File: src/rtl/regfile_write_sched.sv
// Write-port scheduler for the 32x32 register file.
// Handshake: a transfer happens on a rising edge when valid && ready are both high.
// The requester holds addr/data stable and valid high until it sees ready.
// The scheduler grants at most one transfer per cycle. The accepted write appears
// on rf_we/rf_waddr/rf_wdata one cycle later.
// After reset, an init sequencer owns the port and writes registers 0..NREGS-1 once.
// Only then are the requesters served, round-robin between A (ALU) and B (load).
module regfile_write_sched #(
   parameter int NREGS       = 32,
   parameter int INIT_MODE   = 1,
   parameter int R0_WRITABLE = 0,
   parameter int CNT_W       = 16
) (
   input  logic             clk,
   input  logic             rst,
   input  logic             a_valid,
   output logic             a_ready,
   input  logic [4:0]       a_addr,
   input  logic [31:0]      a_data,
   input  logic             b_valid,
   output logic             b_ready,
   input  logic [4:0]       b_addr,
   input  logic [31:0]      b_data,
   output logic             rf_we,
   output logic [4:0]       rf_waddr,
   output logic [31:0]      rf_wdata,
   output logic             init_done,
   output logic [CNT_W-1:0] conflict_cnt,
   output logic             dbg_run
);

   typedef enum logic {ST_INIT, ST_RUN} state_t;

   localparam logic [4:0] LAST_IDX = 5'(NREGS - 1);

   state_t      state;
   logic [4:0]  init_cnt;
   logic        last_b;      // 1 when B received the most recent grant
   logic        run;
   logic        both;
   logic        grant_a;
   logic        grant_b;
   logic [4:0]  sel_addr;
   logic [31:0] sel_data;

   // Grant decision. A tie goes to whichever requester was not granted last.
   always_comb begin
      run      = rst && (state == ST_RUN);
      both     = a_valid && b_valid;
      grant_a  = run && a_valid && (!b_valid || last_b);
      grant_b  = run && b_valid && (!a_valid || !last_b);
      sel_addr = grant_a ? a_addr : b_addr;
      sel_data = grant_a ? a_data : b_data;
   end

   assign a_ready = grant_a;
   assign b_ready = grant_b;
   assign dbg_run = (state == ST_RUN);

   // Sequencer and arbiter state. All write-port outputs are registered here.
   always_ff @(posedge clk) begin
      if (!rst) begin
         state        <= ST_INIT;
         init_cnt     <= '0;
         last_b       <= 1'b1;
         rf_we        <= 1'b0;
         rf_waddr     <= '0;
         rf_wdata     <= '0;
         init_done    <= 1'b0;
         conflict_cnt <= '0;
      end else begin
         case (state)
            ST_INIT: begin
               rf_we    <= 1'b1;
               rf_waddr <= init_cnt;
               rf_wdata <= (INIT_MODE != 0) ? {27'd0, init_cnt} : 32'd0;
               init_cnt <= init_cnt + 5'd1;
               if (init_cnt == LAST_IDX) begin
                  state     <= ST_RUN;
                  init_done <= 1'b1;
               end
            end
            ST_RUN: begin
               // A write to r0 is still a transfer, but it never reaches the file.
               rf_we <= (grant_a || grant_b) && ((sel_addr != 5'd0) || (R0_WRITABLE != 0));
               if (grant_a || grant_b) begin
                  rf_waddr <= sel_addr;
                  rf_wdata <= sel_data;
                  last_b   <= grant_b;
               end
               if (both && (conflict_cnt != {CNT_W{1'b1}})) begin
                  conflict_cnt <= conflict_cnt + CNT_W'(1);
               end
            end
            default: state <= ST_INIT;
         endcase
      end
   end

endmodule

File: config.mk
export PLATFORM = ihp-sg13g2
export DESIGN_NAME = regfile_write_sched
export DESIGN_NICKNAME = d
export VERILOG_FILES = /design/src/rtl/regfile_write_sched.sv
export SDC_FILE = /design/constraint.sdc
export NUM_CORES = 1
export LEC_CHECK = 0
export BUFFER_PORTS_ARGS = -buffer_cell sg13g2_buf_2
export CAP_MARGIN = 20
export CORE_ASPECT_RATIO = 1.4
export CORE_UTILIZATION = 47
export CTS_BUF_LIST = sg13g2_buf_8
export CTS_CLUSTER_DIAMETER = 40
export DETAILED_ROUTE_END_ITERATION = 12
export PLACE_DENSITY = 0.79
export SETUP_SLACK_MARGIN = 0.02
export SYNTH_ARGS = -nofsm -noshare
export SYNTH_HDL_FRONTEND = slang
export SYNTH_SLANG_ARGS = --single-unit
File: constraint.sdc
create_clock -name clk -period 1.1 [get_ports clk]
set_input_delay 0.11 -clock clk [delete_from_list [all_inputs] [get_ports clk]]
set_output_delay 0.11 -clock clk [all_outputs]
set_load 0.02 [all_outputs]
File: ihp-sg13g2_excerpts/config.mk
# From ihp-sg13g2/config.mk (excerpt)
# The design's config.mk overrides what is set with ?=.
export DONT_USE_CELLS += \
sg13g2_lgcp_1 \
sg13g2_sighold \
sg13g2_slgcp_1 \
sg13g2_dfrbp_2
export MIN_ROUTING_LAYER    ?= Metal2
export MAX_ROUTING_LAYER    ?= Metal5
File: ihp-sg13g2_excerpts/tech.lef
# From ihp-sg13g2/lef/sg13g2_tech.lef (excerpt)
LAYER Metal1
  TYPE ROUTING ;
  DIRECTION HORIZONTAL ;
  PITCH 0.42 ;
  WIDTH 0.16 ;
END Metal1
LAYER Metal2
  TYPE ROUTING ;
  DIRECTION VERTICAL ;
  PITCH 0.48 ;
  WIDTH 0.20 ;
END Metal2
LAYER Metal3
  TYPE ROUTING ;
  DIRECTION HORIZONTAL ;
  PITCH 0.42 ;
  WIDTH 0.20 ;
END Metal3
LAYER Metal4
  TYPE ROUTING ;
  DIRECTION VERTICAL ;
  PITCH 0.48 ;
  WIDTH 0.20 ;
END Metal4
LAYER Metal5
  TYPE ROUTING ;
  DIRECTION HORIZONTAL ;
  PITCH 0.42 ;
  WIDTH 0.20 ;
END Metal5
# From ihp-sg13g2/lef/sg13g2_stdcell.lef (excerpt)
SITE CoreSite
  CLASS CORE ;
  SIZE 0.48 BY 3.78 ;
END CoreSite
File: ihp-sg13g2_excerpts/setRC.tcl
# From ihp-sg13g2/setRC.tcl (excerpt)
# Resistance in kohm and capacitance in pF, per um of wire. Final timing uses extracted values instead.
set_layer_rc -layer Metal2 -resistance 2.53519E-03 -capacitance 1.69121E-04
set_layer_rc -layer Metal3 -resistance 1.54329E-03 -capacitance 1.82832E-04
set_layer_rc -layer Metal4 -resistance 6.31424E-04 -capacitance 1.66454E-04
set_layer_rc -layer Metal5 -resistance 6.84051E-04 -capacitance 8.57431E-05
set_wire_rc -signal -resistance 2.07259E-03 -capacitance 1.73072E-04
set_wire_rc -clock -resistance 2.48603E-03 -capacitance 1.44812E-04
File: ihp-sg13g2_excerpts/cells.lib
/* An excerpt, not the whole library; the values are those that the flow read. It holds, for a
   selection of cell families, the type with the most instances after synthesis (run 1). It also
   covers part of the worst setup path after synthesis (run 1). Some of that path's arcs have their
   delay table, in full. Where several tables fit an arc's edges, the slowest sets its delay; tables
   that set no delay on this path are left out. Other cells, attributes and tables are omitted. */
/* ihp-sg13g2/lib/sg13g2_stdcell_typ_1p20V_25C.lib */
library (sg13g2_stdcell_typ_1p20V_25C) {
  delay_model : table_lookup;
  capacitive_load_unit (1,pf);
  leakage_power_unit : "1pW";
  time_unit : "1ns";
  voltage_unit : "1V";
  nom_temperature : 25;
  nom_voltage : 1.2;
  operating_conditions (sg13g2_stdcell_typ_1p20V_25C) {
    process : 1;
    temperature : 25;
    voltage : 1.2;
  }
  lu_table_template (TIMING_DELAY_7x7ds1) {
    variable_1 : input_net_transition;
    variable_2 : total_output_net_capacitance;
  }
  cell (sg13g2_a21oi_1) {
    area : 9.072;
    cell_leakage_power : 114.477;
    pin (Y) {
      direction : "output";
      function : "!((A1*A2)+B1)";
    }
    pin (A1) {
      direction : "input";
      capacitance : 0.00301392;
      rise_capacitance : 0.00298592;
      fall_capacitance : 0.00304192;
    }
    pin (A2) {
      direction : "input";
      capacitance : 0.00304949;
      rise_capacitance : 0.00309582;
      fall_capacitance : 0.00300316;
    }
    pin (B1) {
      direction : "input";
      capacitance : 0.00287829;
      rise_capacitance : 0.0029488;
      fall_capacitance : 0.00280779;
    }
  }
  cell (sg13g2_a221oi_1) {
    area : 14.5152;
    pin (Y) {
      direction : "output";
      function : "!((A1*A2)+(B1*B2)+C1)";
      timing () {
        related_pin : "B1";
        timing_sense : negative_unate;
        timing_type : combinational;
        when : "(A1 * !A2 * B2 * !C1)";
        cell_fall (TIMING_DELAY_7x7ds1) {
          index_1 ("0.0186, 0.0966, 0.174, 0.3294, 0.6408, 1.263, 2.5074");
          index_2 ("0.001, 0.0234, 0.039, 0.0648, 0.108, 0.18, 0.3");
          values ( \
            "0.0456987, 0.140543, 0.204977, 0.311165, 0.488858, 0.783945, 1.27583", \
            "0.0772352, 0.182867, 0.247744, 0.354006, 0.531577, 0.826971, 1.31864", \
            "0.0973099, 0.22022, 0.288454, 0.39594, 0.573366, 0.868583, 1.36089", \
            "0.125271, 0.279726, 0.35872, 0.474954, 0.656384, 0.951571, 1.4426", \
            "0.164035, 0.369101, 0.468489, 0.607673, 0.810948, 1.11896, 1.61198", \
            "0.214233, 0.495308, 0.626451, 0.807252, 1.05676, 1.41303, 1.94152", \
            "0.276867, 0.662791, 0.844992, 1.08689, 1.41815, 1.86809, 2.49803" \
          );
        }
      }
    }
    pin (A1) {
      direction : "input";
      capacitance : 0.00296655;
      rise_capacitance : 0.00294125;
      fall_capacitance : 0.00299185;
    }
    pin (A2) {
      direction : "input";
      capacitance : 0.00300247;
      rise_capacitance : 0.00305076;
      fall_capacitance : 0.00295419;
    }
    pin (B1) {
      direction : "input";
      capacitance : 0.00292453;
      rise_capacitance : 0.00291621;
      fall_capacitance : 0.00293285;
    }
    pin (B2) {
      direction : "input";
      capacitance : 0.00302059;
      rise_capacitance : 0.00308525;
      fall_capacitance : 0.00295594;
    }
    pin (C1) {
      direction : "input";
      capacitance : 0.0028559;
      rise_capacitance : 0.00293337;
      fall_capacitance : 0.00277843;
    }
  }
  cell (sg13g2_dfrbpq_1) {
    area : 48.9888;
    cell_leakage_power : 510.516;
    pin (Q) {
      direction : "output";
      function : "IQ";
      timing () {
        related_pin : "CLK";
        timing_sense : non_unate;
        timing_type : rising_edge;
        cell_rise (TIMING_DELAY_7x7ds1) {
          index_1 ("0.0186, 0.0966, 0.174, 0.3294, 0.6408, 1.263, 2.5074");
          index_2 ("0.001, 0.0234, 0.039, 0.0648, 0.108, 0.18, 0.3");
          values ( \
            "0.156312, 0.221556, 0.264872, 0.336742, 0.456284, 0.655461, 0.98727", \
            "0.193883, 0.259702, 0.303134, 0.374646, 0.494267, 0.693571, 1.02603", \
            "0.219552, 0.28525, 0.328671, 0.400172, 0.519756, 0.718981, 1.05283", \
            "0.258003, 0.323679, 0.367198, 0.438686, 0.558207, 0.75734, 1.0894", \
            "0.313349, 0.378983, 0.422406, 0.494019, 0.613563, 0.812697, 1.14462", \
            "0.389671, 0.455303, 0.498808, 0.570266, 0.689911, 0.889149, 1.22102", \
            "0.492522, 0.55849, 0.601935, 0.673454, 0.793027, 0.992345, 1.32417" \
          );
        }
      }
    }
    pin (CLK) {
      direction : "input";
      capacitance : 0.00276968;
      rise_capacitance : 0.00296935;
      fall_capacitance : 0.00253673;
    }
    pin (D) {
      direction : "input";
      capacitance : 0.00141962;
      rise_capacitance : 0.00140953;
      fall_capacitance : 0.00142972;
    }
    pin (RESET_B) {
      direction : "input";
      capacitance : 0.00508666;
      rise_capacitance : 0.00509659;
      fall_capacitance : 0.00507838;
    }
    ff (IQ,IQN) {
      clear : "RESET_B'";
      clocked_on : "CLK";
      next_state : "D";
    }
  }
  cell (sg13g2_nand2_1) {
    area : 7.2576;
    cell_leakage_power : 81.2456;
    pin (Y) {
      direction : "output";
      function : "!(A*B)";
    }
    pin (A) {
      direction : "input";
      capacitance : 0.00288593;
      rise_capacitance : 0.00292764;
      fall_capacitance : 0.00284422;
    }
    pin (B) {
      direction : "input";
      capacitance : 0.00297812;
      rise_capacitance : 0.00309603;
      fall_capacitance : 0.0028602;
    }
  }
  cell (sg13g2_nand4_1) {
    area : 10.8864;
    pin (Y) {
      direction : "output";
      function : "!(A*B*C*D)";
      timing () {
        related_pin : "C";
        timing_sense : negative_unate;
        timing_type : combinational;
        cell_fall (TIMING_DELAY_7x7ds1) {
          index_1 ("0.0186, 0.0966, 0.174, 0.3294, 0.6408, 1.263, 2.5074");
          index_2 ("0.001, 0.0234, 0.039, 0.0648, 0.108, 0.18, 0.3");
          values ( \
            "0.0791897, 0.257114, 0.379621, 0.581898, 0.920276, 1.48483, 2.42468", \
            "0.10484, 0.287102, 0.410026, 0.612881, 0.951772, 1.51633, 2.45636", \
            "0.122763, 0.31317, 0.436788, 0.639716, 0.978718, 1.5433, 2.48382", \
            "0.149237, 0.359991, 0.487556, 0.692292, 1.03187, 1.59691, 2.53813", \
            "0.184844, 0.43981, 0.57861, 0.793643, 1.13878, 1.70466, 2.64554", \
            "0.231357, 0.56474, 0.728882, 0.968928, 1.3381, 1.91894, 2.86522", \
            "0.305536, 0.750595, 0.96008, 1.24848, 1.67121, 2.30329, 3.28792" \
          );
        }
      }
    }
    pin (A) {
      direction : "input";
      capacitance : 0.00287103;
      rise_capacitance : 0.00290247;
      fall_capacitance : 0.00283958;
    }
    pin (B) {
      direction : "input";
      capacitance : 0.00301034;
      rise_capacitance : 0.00310698;
      fall_capacitance : 0.00291369;
    }
    pin (C) {
      direction : "input";
      capacitance : 0.00302907;
      rise_capacitance : 0.00313842;
      fall_capacitance : 0.00291972;
    }
    pin (D) {
      direction : "input";
      capacitance : 0.00299934;
      rise_capacitance : 0.00312127;
      fall_capacitance : 0.00287742;
    }
  }
  cell (sg13g2_o21ai_1) {
    area : 9.072;
    cell_leakage_power : 126.64;
    pin (Y) {
      direction : "output";
      function : "!((A1+A2)*B1)";
    }
    pin (A1) {
      direction : "input";
      capacitance : 0.00337155;
      rise_capacitance : 0.00346418;
      fall_capacitance : 0.00327892;
    }
    pin (A2) {
      direction : "input";
      capacitance : 0.0033406;
      rise_capacitance : 0.00352754;
      fall_capacitance : 0.00315366;
    }
    pin (B1) {
      direction : "input";
      capacitance : 0.00320963;
      rise_capacitance : 0.00329962;
      fall_capacitance : 0.00311964;
    }
  }
}
Cells and area after synthesis (run 1), for the excerpt's cell types:

Cells by type
* a21oi_1: count 102, area of all instances 925.3 µm²
* dfrbpq_1: count 62, area of all instances 3037.3 µm²
* o21ai_1: count 57, area of all instances 517.1 µm²
* nand2_1: count 36, area of all instances 261.3 µm²
* nand4_1: count 12, area of all instances 130.6 µm²
* a221oi_1: count 2, area of all instances 29.0 µm²
* other types (27): count 136, area of all instances 1340.7 µm²
* total: count 407, area of all instances 6241.4 µm²

Slew, load and delay along the worst setup path after synthesis (run 1):

OpenSTA, ideal clock, no wires.

* kind: register to register
* clock arrival at the launching flip-flop: 0.0000 ns

Arcs
* dfrbpq_1: pins CLK -> Q, transitions rise -> rise, slew at the input 0.0000 ns, fanout 5, load capacitance 0.0325 pF, arc delay 0.2377 ns, output arrival 0.2377 ns
* nand4_1: pins C -> Y, transitions rise -> fall, slew at the input 0.1396 ns, fanout 4, load capacitance 0.0177 pF, arc delay 0.2541 ns, output arrival 0.4918 ns
* o21ai_1: pins A1 -> Y, transitions fall -> rise, slew at the input 0.2344 ns, fanout 6, load capacitance 0.0202 pF, arc delay 0.2782 ns, output arrival 0.7700 ns
* or2_2: pins A -> X, transitions rise -> rise, slew at the input 0.2453 ns, fanout 1, load capacitance 0.0029 pF, arc delay 0.1587 ns, output arrival 0.9287 ns
* a221oi_1: pins B1 -> Y, transitions rise -> fall, slew at the input 0.0308 ns, fanout 1, load capacitance 0.0014 pF, arc delay 0.0525 ns, output arrival 0.9812 ns

* arrival time: 0.9812 ns
* data required time: 0.9598 ns
* slack: -0.0214 ns

==> implementation parameters, run 1 <==
Parameter                              Value

GRT
  Pin count of the biggest net entering global routing ... 17
  GRT Resource Usage Total ... 0.102
  First-pass GRT wire length ... 25800 um
  Initial antenna violation count ... 0
  Number of global-route vias before repair ... 3905
  Congestion Overflow GR ... 0

STA
  Total setup violations reported at the end of the flow ... 2
  Relative slew slack ... 0.907
  Shortest clock period the worst path allows after layout ... around 1200 ps
  Final period utilization ... 1.06
  Maximum clock rate ... 861 MHz
  Total count of hold-check failures in the final report ... 0
  Sum of negative setup slack ... -104 ps
  Setup repair after global routing missed its margin ... yes
  Slew of the pin with the lowest slew margin ... roughly 230 ps
  Worst-case clock skew ... 7.49 ps
  Number of max-fanout violations in the final report ... 1
  PnR worst setup slack ... -61.5 ps
  Final-report max-slew violation count ... 0

Power
  Leak pwr ... 283 nW
  Worst supply voltage drop on vdd ... 12.4 mV
  Areal power density over the cells ... between 500 and 600 mW/mm^2

Finish
  Relative area change from synthesis to final layout ... 52.5%
  Fraction of layout instances using a drive strength above 1 ... 0.335
  Util after Layout ... 0.742
  Number of inserted diodes ... 0
  Fin area ... ~0.0095 sq mm
  Layout Nets ... about 780
  Filler Cells Inserted ... between 500 and 600
  Number of standard cells in the final layout excluding fillers ... between 700 and 800

Worst setup path
  Startpoint of the most critical register-to-register path ... dbg_run
  Register-to-Register Path Depth ... 6
  Critical Path Slowest Stage Cell ... sg13g2_dfrbpq_2
  Top cell family by delay on the critical path ... simple AND/OR/NAND/NOR gates
  Sort of element at the start of the critical path ... flip-flop
  Critical-path cell list ... buf_8 > and4_1 > nand4_1 > buf_1 > or3_2 > a21oi_1
  Slack of the worst reg-to-reg path ... -60 ps
  Worst path bufs/invs ... 2
  Critical Path Fanout Max ... 5
  Max incr delay on CP ... 220 ps
  Element type at the critical path end ... flip-flop
  Arrival @ worst endpoint ... about 1300 ps
  Capture point of the worst reg-to-reg path ... conflict_cnt[11]
  Critical setup path kind ... flip-flop to flip-flop
  Required time at the endpoint of the critical path ... around 1200 ps

Detailed routing
  Vias/cell ... between 5 and 6
  Initial DRT Pass Iterations ... 4
  Number of nets with antenna violations after routing ... 0
  Number of DRC markers in iteration 0 ... between 200 and 300
  Vias ... between 4000 and 5000
  Post-Route WL ... ~17000 um
  Average routed wire per standard cell ... ~24 um
  DRC violation count after routing ... 0

Min path
  Hold Path Depth ... 3
  Startpoint of the worst hold path ... b_data[0]
  Path category of the worst min-delay check ... primary input to flip-flop
  Capture endpoint of the worst hold path ... rf_wdata[0]

Clock tree
  Clock Latency Late Sink ... around 230 ps
  Number of buffers added to fix hold violations after cts ... 0
  Post-CTS clock slew at the launch and capture registers of the worst setup and hold paths ... roughly 30 ps
  # H-tree levels ... 4
  # clock sinks ... between 60 and 70
  CTS tree ... built
  Inserted Clock Buffers ... 17
  Cell chosen for the clock root ... sg13g2_buf_8
  Deepest clock path buffer count ... 2

Floorplanning
  Die Height ... 171 um
  Die area ... about 0.023 sq mm
  Top-level I/O count ... about 140
  Standard-cell rows ... 35
  Tapcells ... 0
  Horizontal die dimension ... 132 um
  Initial core utilization ... 0.487
  Std-Cell Core Area ... ~0.013 sq mm

Job
  Max_cap viols ... 0

Yosys
  Mean cell area of the mapped netlist ... 15.3 sq um
  Yosys reg bits ... 62
  Total of warnings raised by yosys ... 1
  Count of unique library cells instantiated by Yosys ... 33
  Cells after synthesis ... roughly 400
  Fraction of the yosys area taken by sequential cells ... 0.487
  Commonest register cell after synthesis ... sg13g2_dfrbpq_1
  Post-synthesis instance area ... 0.00624 sq mm

Place
  Number of buffers inserted by port buffering ... 135
  Placed cell count ... approximately 640
  Placement Cell Area ... approximately 0.0083 sq mm
  Detailed Place HPWL ... approximately 13000 um
  Routability congestion estimate from global placement ... 0.585

Status
  Result of the run ... finished with violations
  Violated checks ... fanout limit, setup timing
==> state kept, by name, indices dropped and copies added (netlist names) <==
| name | cells |
|---|---|
| dbg_run | 1 |
| rf_waddr | 5 |
| init_done | 1 |
| init_cnt | 5 |
| rf_we | 1 |
| conflict_cnt | 16 |
| rf_wdata | 32 |
| last_b | 1 |
==> worst max path at each step <==
stage               cells after the start               end  slack (ps)             from
floorplan                               4   conflict_cnt[8]          20  conflict_cnt[9]
global placement                        7      rf_wdata[15]          30          b_valid
detailed placement                      5  conflict_cnt[12]          -3  conflict_cnt[6]
CTS                                     7      rf_wdata[10]         0.7          dbg_run
global route                            7  conflict_cnt[11]        -120          dbg_run
finish                                  6  conflict_cnt[11]         -60          dbg_run
==> cell usage in the layout, fill, tap and decap left out, types with 12 or more instances in the layout <==
cell type        instances
sg13g2_nand4_1          12
sg13g2_tiehi            62
sg13g2_nor2_1           19
sg13g2_nand2_1          35
sg13g2_a21oi_1          99
sg13g2_inv_1            21
sg13g2_buf_4            12
sg13g2_buf_1            56
sg13g2_o21ai_1          57
sg13g2_dfrbpq_1         51
sg13g2_buf_8            33
sg13g2_buf_2           157
==> synth_stat cells (3+ instances only) <==
| cell | number | area share |
|---|---|---|
| sg13g2_a21oi_1 | 102 | 0.15 |
| sg13g2_dfrbpq_1 | 62 | 0.49 |
| sg13g2_o21ai_1 | 57 | 0.083 |
| sg13g2_nand2_1 | 36 | 0.042 |
| sg13g2_buf_1 | 25 | 0.029 |
| sg13g2_nor2_1 | 20 | 0.023 |
| sg13g2_nand4_1 | 12 | 0.021 |
| sg13g2_nand3_1 | 9 | 0.013 |
| sg13g2_nor3_1 | 9 | 0.013 |
| sg13g2_and2_1 | 8 | 0.012 |
| sg13g2_buf_2 | 7 | 0.010 |
| sg13g2_inv_1 | 7 | 0.0061 |
| sg13g2_mux2_1 | 7 | 0.020 |
| sg13g2_and3_1 | 6 | 0.012 |
| sg13g2_nand2b_1 | 5 | 0.0073 |
| sg13g2_a22oi_1 | 4 | 0.0070 |
| sg13g2_and4_1 | 3 | 0.0070 |
| sg13g2_nor2b_1 | 3 | 0.0044 |
| sg13g2_nor4_1 | 3 | 0.0052 |
| sg13g2_nor4_2 | 3 | 0.010 |
==> layer usage <==
layer	track usage	wire length, um	share of wire
Metal5	0	0	0
Metal4	0.00105	964	0.056
Metal3	0.143	6750	0.39
Metal2	0.283	9640	0.56
==> report_power, final <==
| group | total, W | internal, W | switching, W |
|---|---|---|---|
| clock | 0.00187 | 0.00116 | 0.000708 |
| combinational | 0.000241 | 0.000113 | 0.000128 |
| sequential | 0.00309 | 0.00307 | 0.0000146 |
| total | 0.00520 | 0.00435 | 0.000850 |
==> final cells by class <==
cell class	instances	area, sq um	area share
clock buffers	17	401	0.0421
multi-input cells	303	2960	0.311
repair buffers	244	2520	0.265
clock inverters	15	81.6	0.00858
flip-flops and latches	62	3060	0.321
tie cells	62	450	0.0473
inverters	8	50.8	0.00534
==> stage by stage <==
stage	hold slack, ps	power [W]	worst slack (ps)
global route	80.0	0.00536	-117
finish	81.9	0.00520	-61.5
detailed placement	285	0.00335	-2.74
global placement	285	0.00334	33.3
CTS	56.9	0.00522	0.724
floorplan	212	0.00321	21.9
==> cells by family (layout without fill, tap and decap cells) <==
family          count (synthesis)  count (layout)  share of synthesized area
compound gates                166             166                      0.245
simple gates                  126             126                      0.189
flops                          62              62                      0.487
buf+inv                        41             284                     0.0488
mux                             7               7                     0.0203
xor+xnor                        4               4                    0.00930
other cells                     1              62                    0.00116
==> repair_timing <==
| action | CTS | global route |
|---|---|---|
| setup buffers | 15 | 22 |
| setup endpoints to repair | 10 | 46 |
| resized for setup | 12 | 59 |
| pin swaps | 9 | 16 |
==> tightest hold or removal path, cell delays in order <==
cell            delay, ps
sg13g2_buf_2           60
sg13g2_nand2_1         40
sg13g2_a21oi_1         60
(Power assumes the default switching activity.)
==> run 2: changes to the inputs <==
--- a/config.mk
+++ b/config.mk
@@ -14,6 +14,7 @@
 export DETAILED_ROUTE_END_ITERATION = 12
 export PLACE_DENSITY = 0.79
 export SETUP_SLACK_MARGIN = 0.02
+export SKIP_CTS_REPAIR_TIMING = 1
 export SYNTH_ARGS = -nofsm -noshare
 export SYNTH_HDL_FRONTEND = slang
 export SYNTH_SLANG_ARGS = --single-unit
==> run 2 against run 1 <==
Net effect: the run still ends with fanout limit, setup timing unresolved; via count down 0.87%; register-to-register slack hardly changed; cell count down 0.70%; sequential cell count unchanged; die area stayed put; worst setup slack better by 9.4 ps; total power is essentially flat.
==> implementation parameters, run 2 (synthesis gave the netlist of run 1 again) <==
Parameter                              Value

Detailed routing
  DRC violation count after routing ... 0 (unchanged)
  Wire length on Metal4 ... 1090 um (+13%)
  Vias/cell ... 5.67 (-0.17%)
  Sum of routed wire segments on Metal2 ... 9410 um (-2.3%)
  Initial DRT Pass Iterations ... 5 (+1)
  WL Metal3 ... 6750 um (+0.10%)
  Number of nets with antenna violations after routing ... 0 (unchanged)
  Post-Route WL ... 17300 um (-0.51%)
  Vias ... 4001 (-0.87%)
  Number of DRC markers in iteration 0 ... 309 (+9.2%)
  Average routed wire per standard cell ... 24.5 um (+0.19%)

STA
  Slew of the pin with the lowest slew margin ... 243 ps (+9.37 ps)
  Shortest clock period the worst path allows after layout ... 1150 ps (-9.40 ps)
  Maximum clock rate ... 868 MHz (+0.82%)
  Total count of hold-check failures in the final report ... 0 (unchanged)
  PnR worst setup slack ... -52.1 ps (+9.40 ps)
  Sum of negative setup slack ... -144 ps (-40.3 ps)
  Setup repair after global routing missed its margin ... yes
  Relative slew slack ... 0.903 (-0.00374)
  Number of max-fanout violations in the final report ... 1 (unchanged)
  Final period utilization ... 1.05 (-0.00854)
  Final-report max-slew violation count ... 0 (unchanged)
  Worst-case clock skew ... 7.11 ps (-0.382 ps)
  Total setup violations reported at the end of the flow ... 6 (+4)

GRT
  Congestion Overflow GR ... 0 (unchanged)
  Number of global-route vias before repair ... 3850 (-1.4%)
  Pin count of the biggest net entering global routing ... 17 (unchanged)
  GRT Resource Usage Total ... 0.0996 (-0.00248)
  First-pass GRT wire length ... 25100 um (-2.5%)
  Initial antenna violation count ... 0 (unchanged)

Finish
  Fraction of layout instances using a drive strength above 1 ... 0.319 (-0.0160)
  Most common cell after layout, fill and taps aside ... sg13g2_buf_2
  Util after Layout ... 0.729 (-0.0133)
  Number of inserted diodes ... 0 (unchanged)
  Most used cells in the layout excluding fill and tap cells ... sg13g2_buf_2 (157), sg13g2_a21oi_1 (99), sg13g2_tiehi (62), sg13g2_buf_1 (61), sg13g2_o21ai_1 (57)
  Layout Nets ... 771 (-0.64%)
  Reg with most FFs ... rf_wdata
  Number of flip-flops in the largest register ... 32 (unchanged)
  Relative area change from synthesis to final layout ... 49.8%
  Registers with the most flip-flops ... rf_wdata (32), conflict_cnt (16)

Worst setup path
  Startpoint of the most critical register-to-register path ... conflict_cnt[11]
  Max incr delay on CP ... 200 ps (-20 ps)
  Slack of the worst reg-to-reg path ... -50 ps (about the same)
  Capture point of the worst reg-to-reg path ... conflict_cnt[12]
  Sort of element at the start of the critical path ... flip-flop
  Required time at the endpoint of the critical path ... 1190 ps (about the same)
  Register-to-Register Path Depth ... 7 (+1)
  Top cell family by delay on the critical path ... buffers and inverters
  Arrival @ worst endpoint ... 1240 ps (-20 ps)
  Critical-path cell list ... nand4_1 > buf_2 > buf_8 > o21ai_1 > buf_1 > or2_2 > a221oi_1
  Worst path bufs/invs ... 3 (+1)
  Critical setup path kind ... flip-flop to flip-flop
  Critical Path Slowest Stage Cell ... sg13g2_o21ai_1
  Element type at the critical path end ... flip-flop
  Critical Path Fanout Max ... 4 (-1)

Floorplanning
  Top-level I/O count ... 136 (unchanged)
  Die area ... 0.0227 sq mm (unchanged)
  Initial core utilization ... 0.487 (unchanged)
  Std-Cell Core Area ... 0.0128 sq mm (unchanged)
  Tapcells ... 0 (unchanged)
  Standard-cell rows ... 35 (unchanged)
  Die Height ... 171 um (unchanged)
  Horizontal die dimension ... 132 um (unchanged)

Clock tree
  CTS tree ... built
  # H-tree levels ... 4 (unchanged)
  Cell chosen for the clock root ... sg13g2_buf_8
  # clock sinks ... 62 (unchanged)
  Inserted Clock Buffers ... 17 (unchanged)
  Post-CTS clock slew at the launch and capture registers of the worst setup and hold paths ... 30 ps (about the same)
  Clock Latency Late Sink ... 230 ps (about the same)
  Deepest clock path buffer count ... 2 (unchanged)

Place
  Detailed Place HPWL ... 13500 um (unchanged)
  Number of buffers inserted by port buffering ... 135 (unchanged)
  Routability congestion estimate from global placement ... 0.585 (unchanged)

Status
  Result of the run ... finished with violations
  Violated checks ... fanout limit, setup timing

Min path
  Hold Path Depth ... 3 (unchanged)
  Path category of the worst min-delay check ... primary input to flip-flop
  Capture endpoint of the worst hold path ... rf_wdata[0]
  Startpoint of the worst hold path ... b_data[0]

Power
  Leak pwr ... 286 nW (+0.93%)
  Worst supply voltage drop on vdd ... 11.7 mV (-5.8%)
  Areal power density over the cells ... 556 mW/mm^2 (+1.7%)

Job
  Max_cap viols ... 0 (unchanged)
==> run 2: worst register-to-register path: stages, from the launching register on <==
cell and delay, ps:
sg13g2_dfrbpq_2 190, sg13g2_nand4_1 140, sg13g2_buf_2 120, sg13g2_buf_8 80, sg13g2_o21ai_1 200, sg13g2_buf_1 140, sg13g2_or2_2 90, sg13g2_a221oi_1 70
==> run 2: worst max path at each step <==
stage	startpoint	end	slack, ps	cells past startpoint
after floorplan	conflict_cnt[9]	conflict_cnt[8]	20	4
after global placement	b_valid	rf_wdata[15]	30	7
after detailed placement	conflict_cnt[6]	conflict_cnt[12]	-3	5
after CTS	dbg_run	b_ready	-150	6
after global routing	conflict_cnt[11]	conflict_cnt[12]	-90	7
final	conflict_cnt[11]	conflict_cnt[12]	-50	7
==> run 2: layout make-up <==
cell class | count | area (sq um)
tie cells | 62 | 450
inverters | 8 | 50.8
repair buffers | 239 | 2360
multi-input cells | 303 | 2950
fillers | 603 | 3480
clock inverters | 15 | 81.6
flip-flops and latches | 62 | 3060
clock buffers | 17 | 401
==> run 2: metal layers <==
metal   vias up  global-route usage  part of all wire
Metal1     2032                   -                 -
Metal2     1782               0.274              0.55
Metal3      187               0.142              0.39
Metal4        0            0.000842             0.063
Metal5        -                   0                 0
==> run 2: report_power, final <==
part | switching, W | internal (W)
sequential | 0.0000148 | 0.00307
clock | 0.000704 | 0.00116
combinational | 0.000127 | 0.000113
total | 0.000846 | 0.00435
==> run 2: stage by stage <==
stage               total power [W]  worst slack [ps]  hold WS, ps  std cells  instance area [sq um]
finish                      0.00520             -52.1         80.1        706                   9350
global route                0.00536             -94.4         76.6        706                   9350
CTS                         0.00522              -149         56.9        676                   8830
detailed placement          0.00335             -2.74          285        644                   8350
global placement            0.00334              33.3          285        644                   8350
floorplan                   0.00321              21.9          212        468                   6720
==> run 3: changes to the inputs <==
--- a/config.mk
+++ b/config.mk
@@ -7,7 +7,6 @@
 export LEC_CHECK = 0
 export BUFFER_PORTS_ARGS = -buffer_cell sg13g2_buf_2
 export CAP_MARGIN = 20
-export CORE_ASPECT_RATIO = 1.4
 export CORE_UTILIZATION = 47
 export CTS_BUF_LIST = sg13g2_buf_8
 export CTS_CLUSTER_DIAMETER = 40
==> run 3 against run 2 <==
Net effect: the flow finishes with violations (fanout limit); combinational power is 3% lower; register-to-register slack better by 70 ps; core utilization fell by 3.3 points; via count shrank 2.6%; design area is 3.2% lower; wire length is 6.2% lower; critical path depth decreased by 1; global-route usage fell by 0.51 points; non-clock buffer count shrank 11; sequential cell count unchanged; clock power hardly changed; largest cell class unchanged.
==> implementation parameters, run 3 (synthesis gave the netlist of run 1 again) <==
Parameter                              Value

Finish
  Registers with the most flip-flops ... rf_wdata (32), conflict_cnt (16)
  Fin area ... 0.00905 sq mm (-3.2%)
  Reg with most FFs ... rf_wdata
  Layout Nets ... 760 (-1.4%)
  Filler Cells Inserted ... 646 (+7.1%)
  Most common cell after layout, fill and taps aside ... sg13g2_buf_2
  Most used cells in the layout excluding fill and tap cells ... sg13g2_buf_2 (149), sg13g2_a21oi_1 (102), sg13g2_buf_1 (65), sg13g2_tiehi (62), sg13g2_o21ai_1 (57)
  Relative area change from synthesis to final layout ... 45.1%
  Fraction of layout instances using a drive strength above 1 ... 0.289 (-0.0295)
  Number of inserted diodes ... 0 (unchanged)
  Number of flip-flops in the largest register ... 32 (unchanged)
  Number of standard cells in the final layout excluding fillers ... 695 (-1.6%)

STA
  Sum of negative setup slack ... 0 ps (+144 ps)
  Total setup violations reported at the end of the flow ... 0 (-6)
  Maximum clock rate ... 916 MHz (+5.5%)
  Shortest clock period the worst path allows after layout ... 1090 ps (-60.3 ps)
  Worst hold slack ... 53.9 ps (-26.2 ps)
  Final-report max-slew violation count ... 0 (unchanged)
  Slew of the pin with the lowest slew margin ... 208 ps (-35.3 ps)
  Final period utilization ... 0.993 (-0.0548)
  Relative slew slack ... 0.917 (+0.0141)
  Total count of hold-check failures in the final report ... 0 (unchanged)
  Number of max-fanout violations in the final report ... 1 (unchanged)
  Worst-case clock skew ... 4.32 ps (-2.79 ps)
  Setup repair after global routing missed its margin ... yes

Clock tree
  Inserted Clock Buffers ... 17 (unchanged)
  Deepest clock path buffer count ... 2 (unchanged)
  # H-tree levels ... 4 (unchanged)
  Cell chosen for the clock root ... sg13g2_buf_8
  CTS tree ... built
  # clock sinks ... 62 (unchanged)
  Post-CTS clock slew at the launch and capture registers of the worst setup and hold paths ... 30 ps (about the same)
  Clock Latency Late Sink ... 220 ps (about the same)

Detailed routing
  DRC violation count after routing ... 0 (unchanged)
  Number of DRC markers in iteration 0 ... 280 (-9.4%)
  Initial DRT Pass Iterations ... 4 (-1)
  Average routed wire per standard cell ... 23.3 um (-4.8%)
  Number of nets with antenna violations after routing ... 0 (unchanged)
  Vias ... 3895 (-2.6%)
  Vias/cell ... 5.60 (-1.1%)
  Post-Route WL ... 16200 um (-6.2%)

Worst setup path
  Arrival @ worst endpoint ... 980 ps (-260 ps)
  Element type at the critical path end ... output port
  Sort of element at the start of the critical path ... flip-flop
  Startpoint of the most critical register-to-register path ... conflict_cnt[4]
  Critical Path Fanout Max ... 8 (+4)
  Register-to-Register Path Depth ... 6 (-1)
  Required time at the endpoint of the critical path ... 990 ps (-200 ps)
  Capture point of the worst reg-to-reg path ... conflict_cnt[14]
  Critical setup path kind ... flip-flop to output port
  Slack of the worst reg-to-reg path ... 20 ps (+70 ps)

Place
  Detailed Place HPWL ... 12800 um (-4.9%)
  Placement Cell Area ... 0.00832 sq mm (-0.37%)
  Number of buffers inserted by port buffering ... 135 (unchanged)
  Placed cell count ... 645 (+0.16%)
  Routability congestion estimate from global placement ... 0.581 (-0.62%)

Min path
  Hold Path Depth ... 3 (unchanged)
  Startpoint of the worst hold path ... b_data[0]
  Capture endpoint of the worst hold path ... rf_wdata[0]
  Path category of the worst min-delay check ... primary input to flip-flop

GRT
  Number of global-route vias before repair ... 3797 (-1.4%)
  Congestion Overflow GR ... 0 (unchanged)
  Initial antenna violation count ... 0 (unchanged)
  Pin count of the biggest net entering global routing ... 17 (unchanged)
  GRT Resource Usage Total ... 0.0945 (-0.00507)
  First-pass GRT wire length ... 23900 um (-4.7%)

Power
  Worst supply voltage drop on vdd ... 11.7 mV (about the same)
  Leak pwr ... 303 nW (+6.0%)
  Areal power density over the cells ... 570 mW/mm^2 (+2.6%)

Floorplanning
  Initial core utilization ... 0.480 (-0.00679)
  Std-Cell Core Area ... 0.0130 sq mm (+1.4%)
  Top-level I/O count ... 136 (unchanged)
  Standard-cell rows ... 30 (-14%)
  Die area ... 0.0226 sq mm (-0.50%)
  Horizontal die dimension ... 150 um (+13%)
  Tapcells ... 0 (unchanged)
  Die Height ... 150 um (-12%)

Status
  Violated checks ... fanout limit
  Result of the run ... finished with violations

Job
  Max_cap viols ... 0 (unchanged)
-- run 3: cell types whose count changed in the layout (fill, tap and decap cells not counted), moves of 2 or more --
cell and delta:
sg13g2_buf_1 +4, sg13g2_buf_4 -2, sg13g2_a21oi_1 +3, sg13g2_buf_8 -2
sg13g2_dfrbpq_1 +3, sg13g2_buf_16 -3, sg13g2_a21oi_2 -3, sg13g2_buf_2 -8
sg13g2_dfrbpq_2 -3
-- run 3: worst max path at each step --
stage / start / end / slack (ps)
CTS: dbg_run / b_ready / -170
floorplan: conflict_cnt[9] / conflict_cnt[8] / 20
global route: dbg_run / b_ready / -60
detailed placement: conflict_cnt[4] / conflict_cnt[14] / -30
global placement: conflict_cnt[4] / conflict_cnt[14] / 10
finish: dbg_run / b_ready / 8
-- run 3: where the power goes --
part | switching [W] | total [W] | internal [W]
Clock | 0.000680 | 0.00184 | 0.00116
Sequential | 0.0000142 | 0.00309 | 0.00307
Combinational | 0.000123 | 0.000232 | 0.000109
-- run 3: layer usage --
| layer | routed length, um | GRT usage | up-vias |
|---|---|---|---|
| Metal1 | - | - | 2022 |
| Metal2 | 8520 | 0.239 | 1728 |
| Metal3 | 7000 | 0.149 | 143 |
| Metal4 | 658 | 0 | 2 |
| Metal5 | 5 | 0 | - |
-- run 3: final cells by class --
class	count	area, sq um	area share
Clock buffer	17	401	0.0443
Tie cell	62	450	0.0497
Sequential cell	62	3050	0.337
Clock inverter	15	81.6	0.00902
Inverter	8	49.0	0.00541
Multi-Input combinational cell	303	2910	0.322
Timing Repair Buffer	228	2110	0.233
-- run 3: through the flow --
step,setup slack (ps),utilization,power (W)
2_1_floorplan,21.9,-,0.00321
3_3_place_gp,12.6,0.639,0.00333
3_5_place_dp,-29.6,0.639,0.00334
4_1_cts,-167,0.676,0.00518
5_1_grt,-63.9,0.696,0.00532
6_report,8.19,0.696,0.00516
-- run 3: worst max-delay path, cell delays in order (launching register included) --
cell,delay (ps)
sg13g2_dfrbpq_2,210
sg13g2_buf_8,90
sg13g2_buf_4,110
sg13g2_nand4_1,90
sg13g2_buf_2,120
sg13g2_inv_1,40
sg13g2_buf_2,100
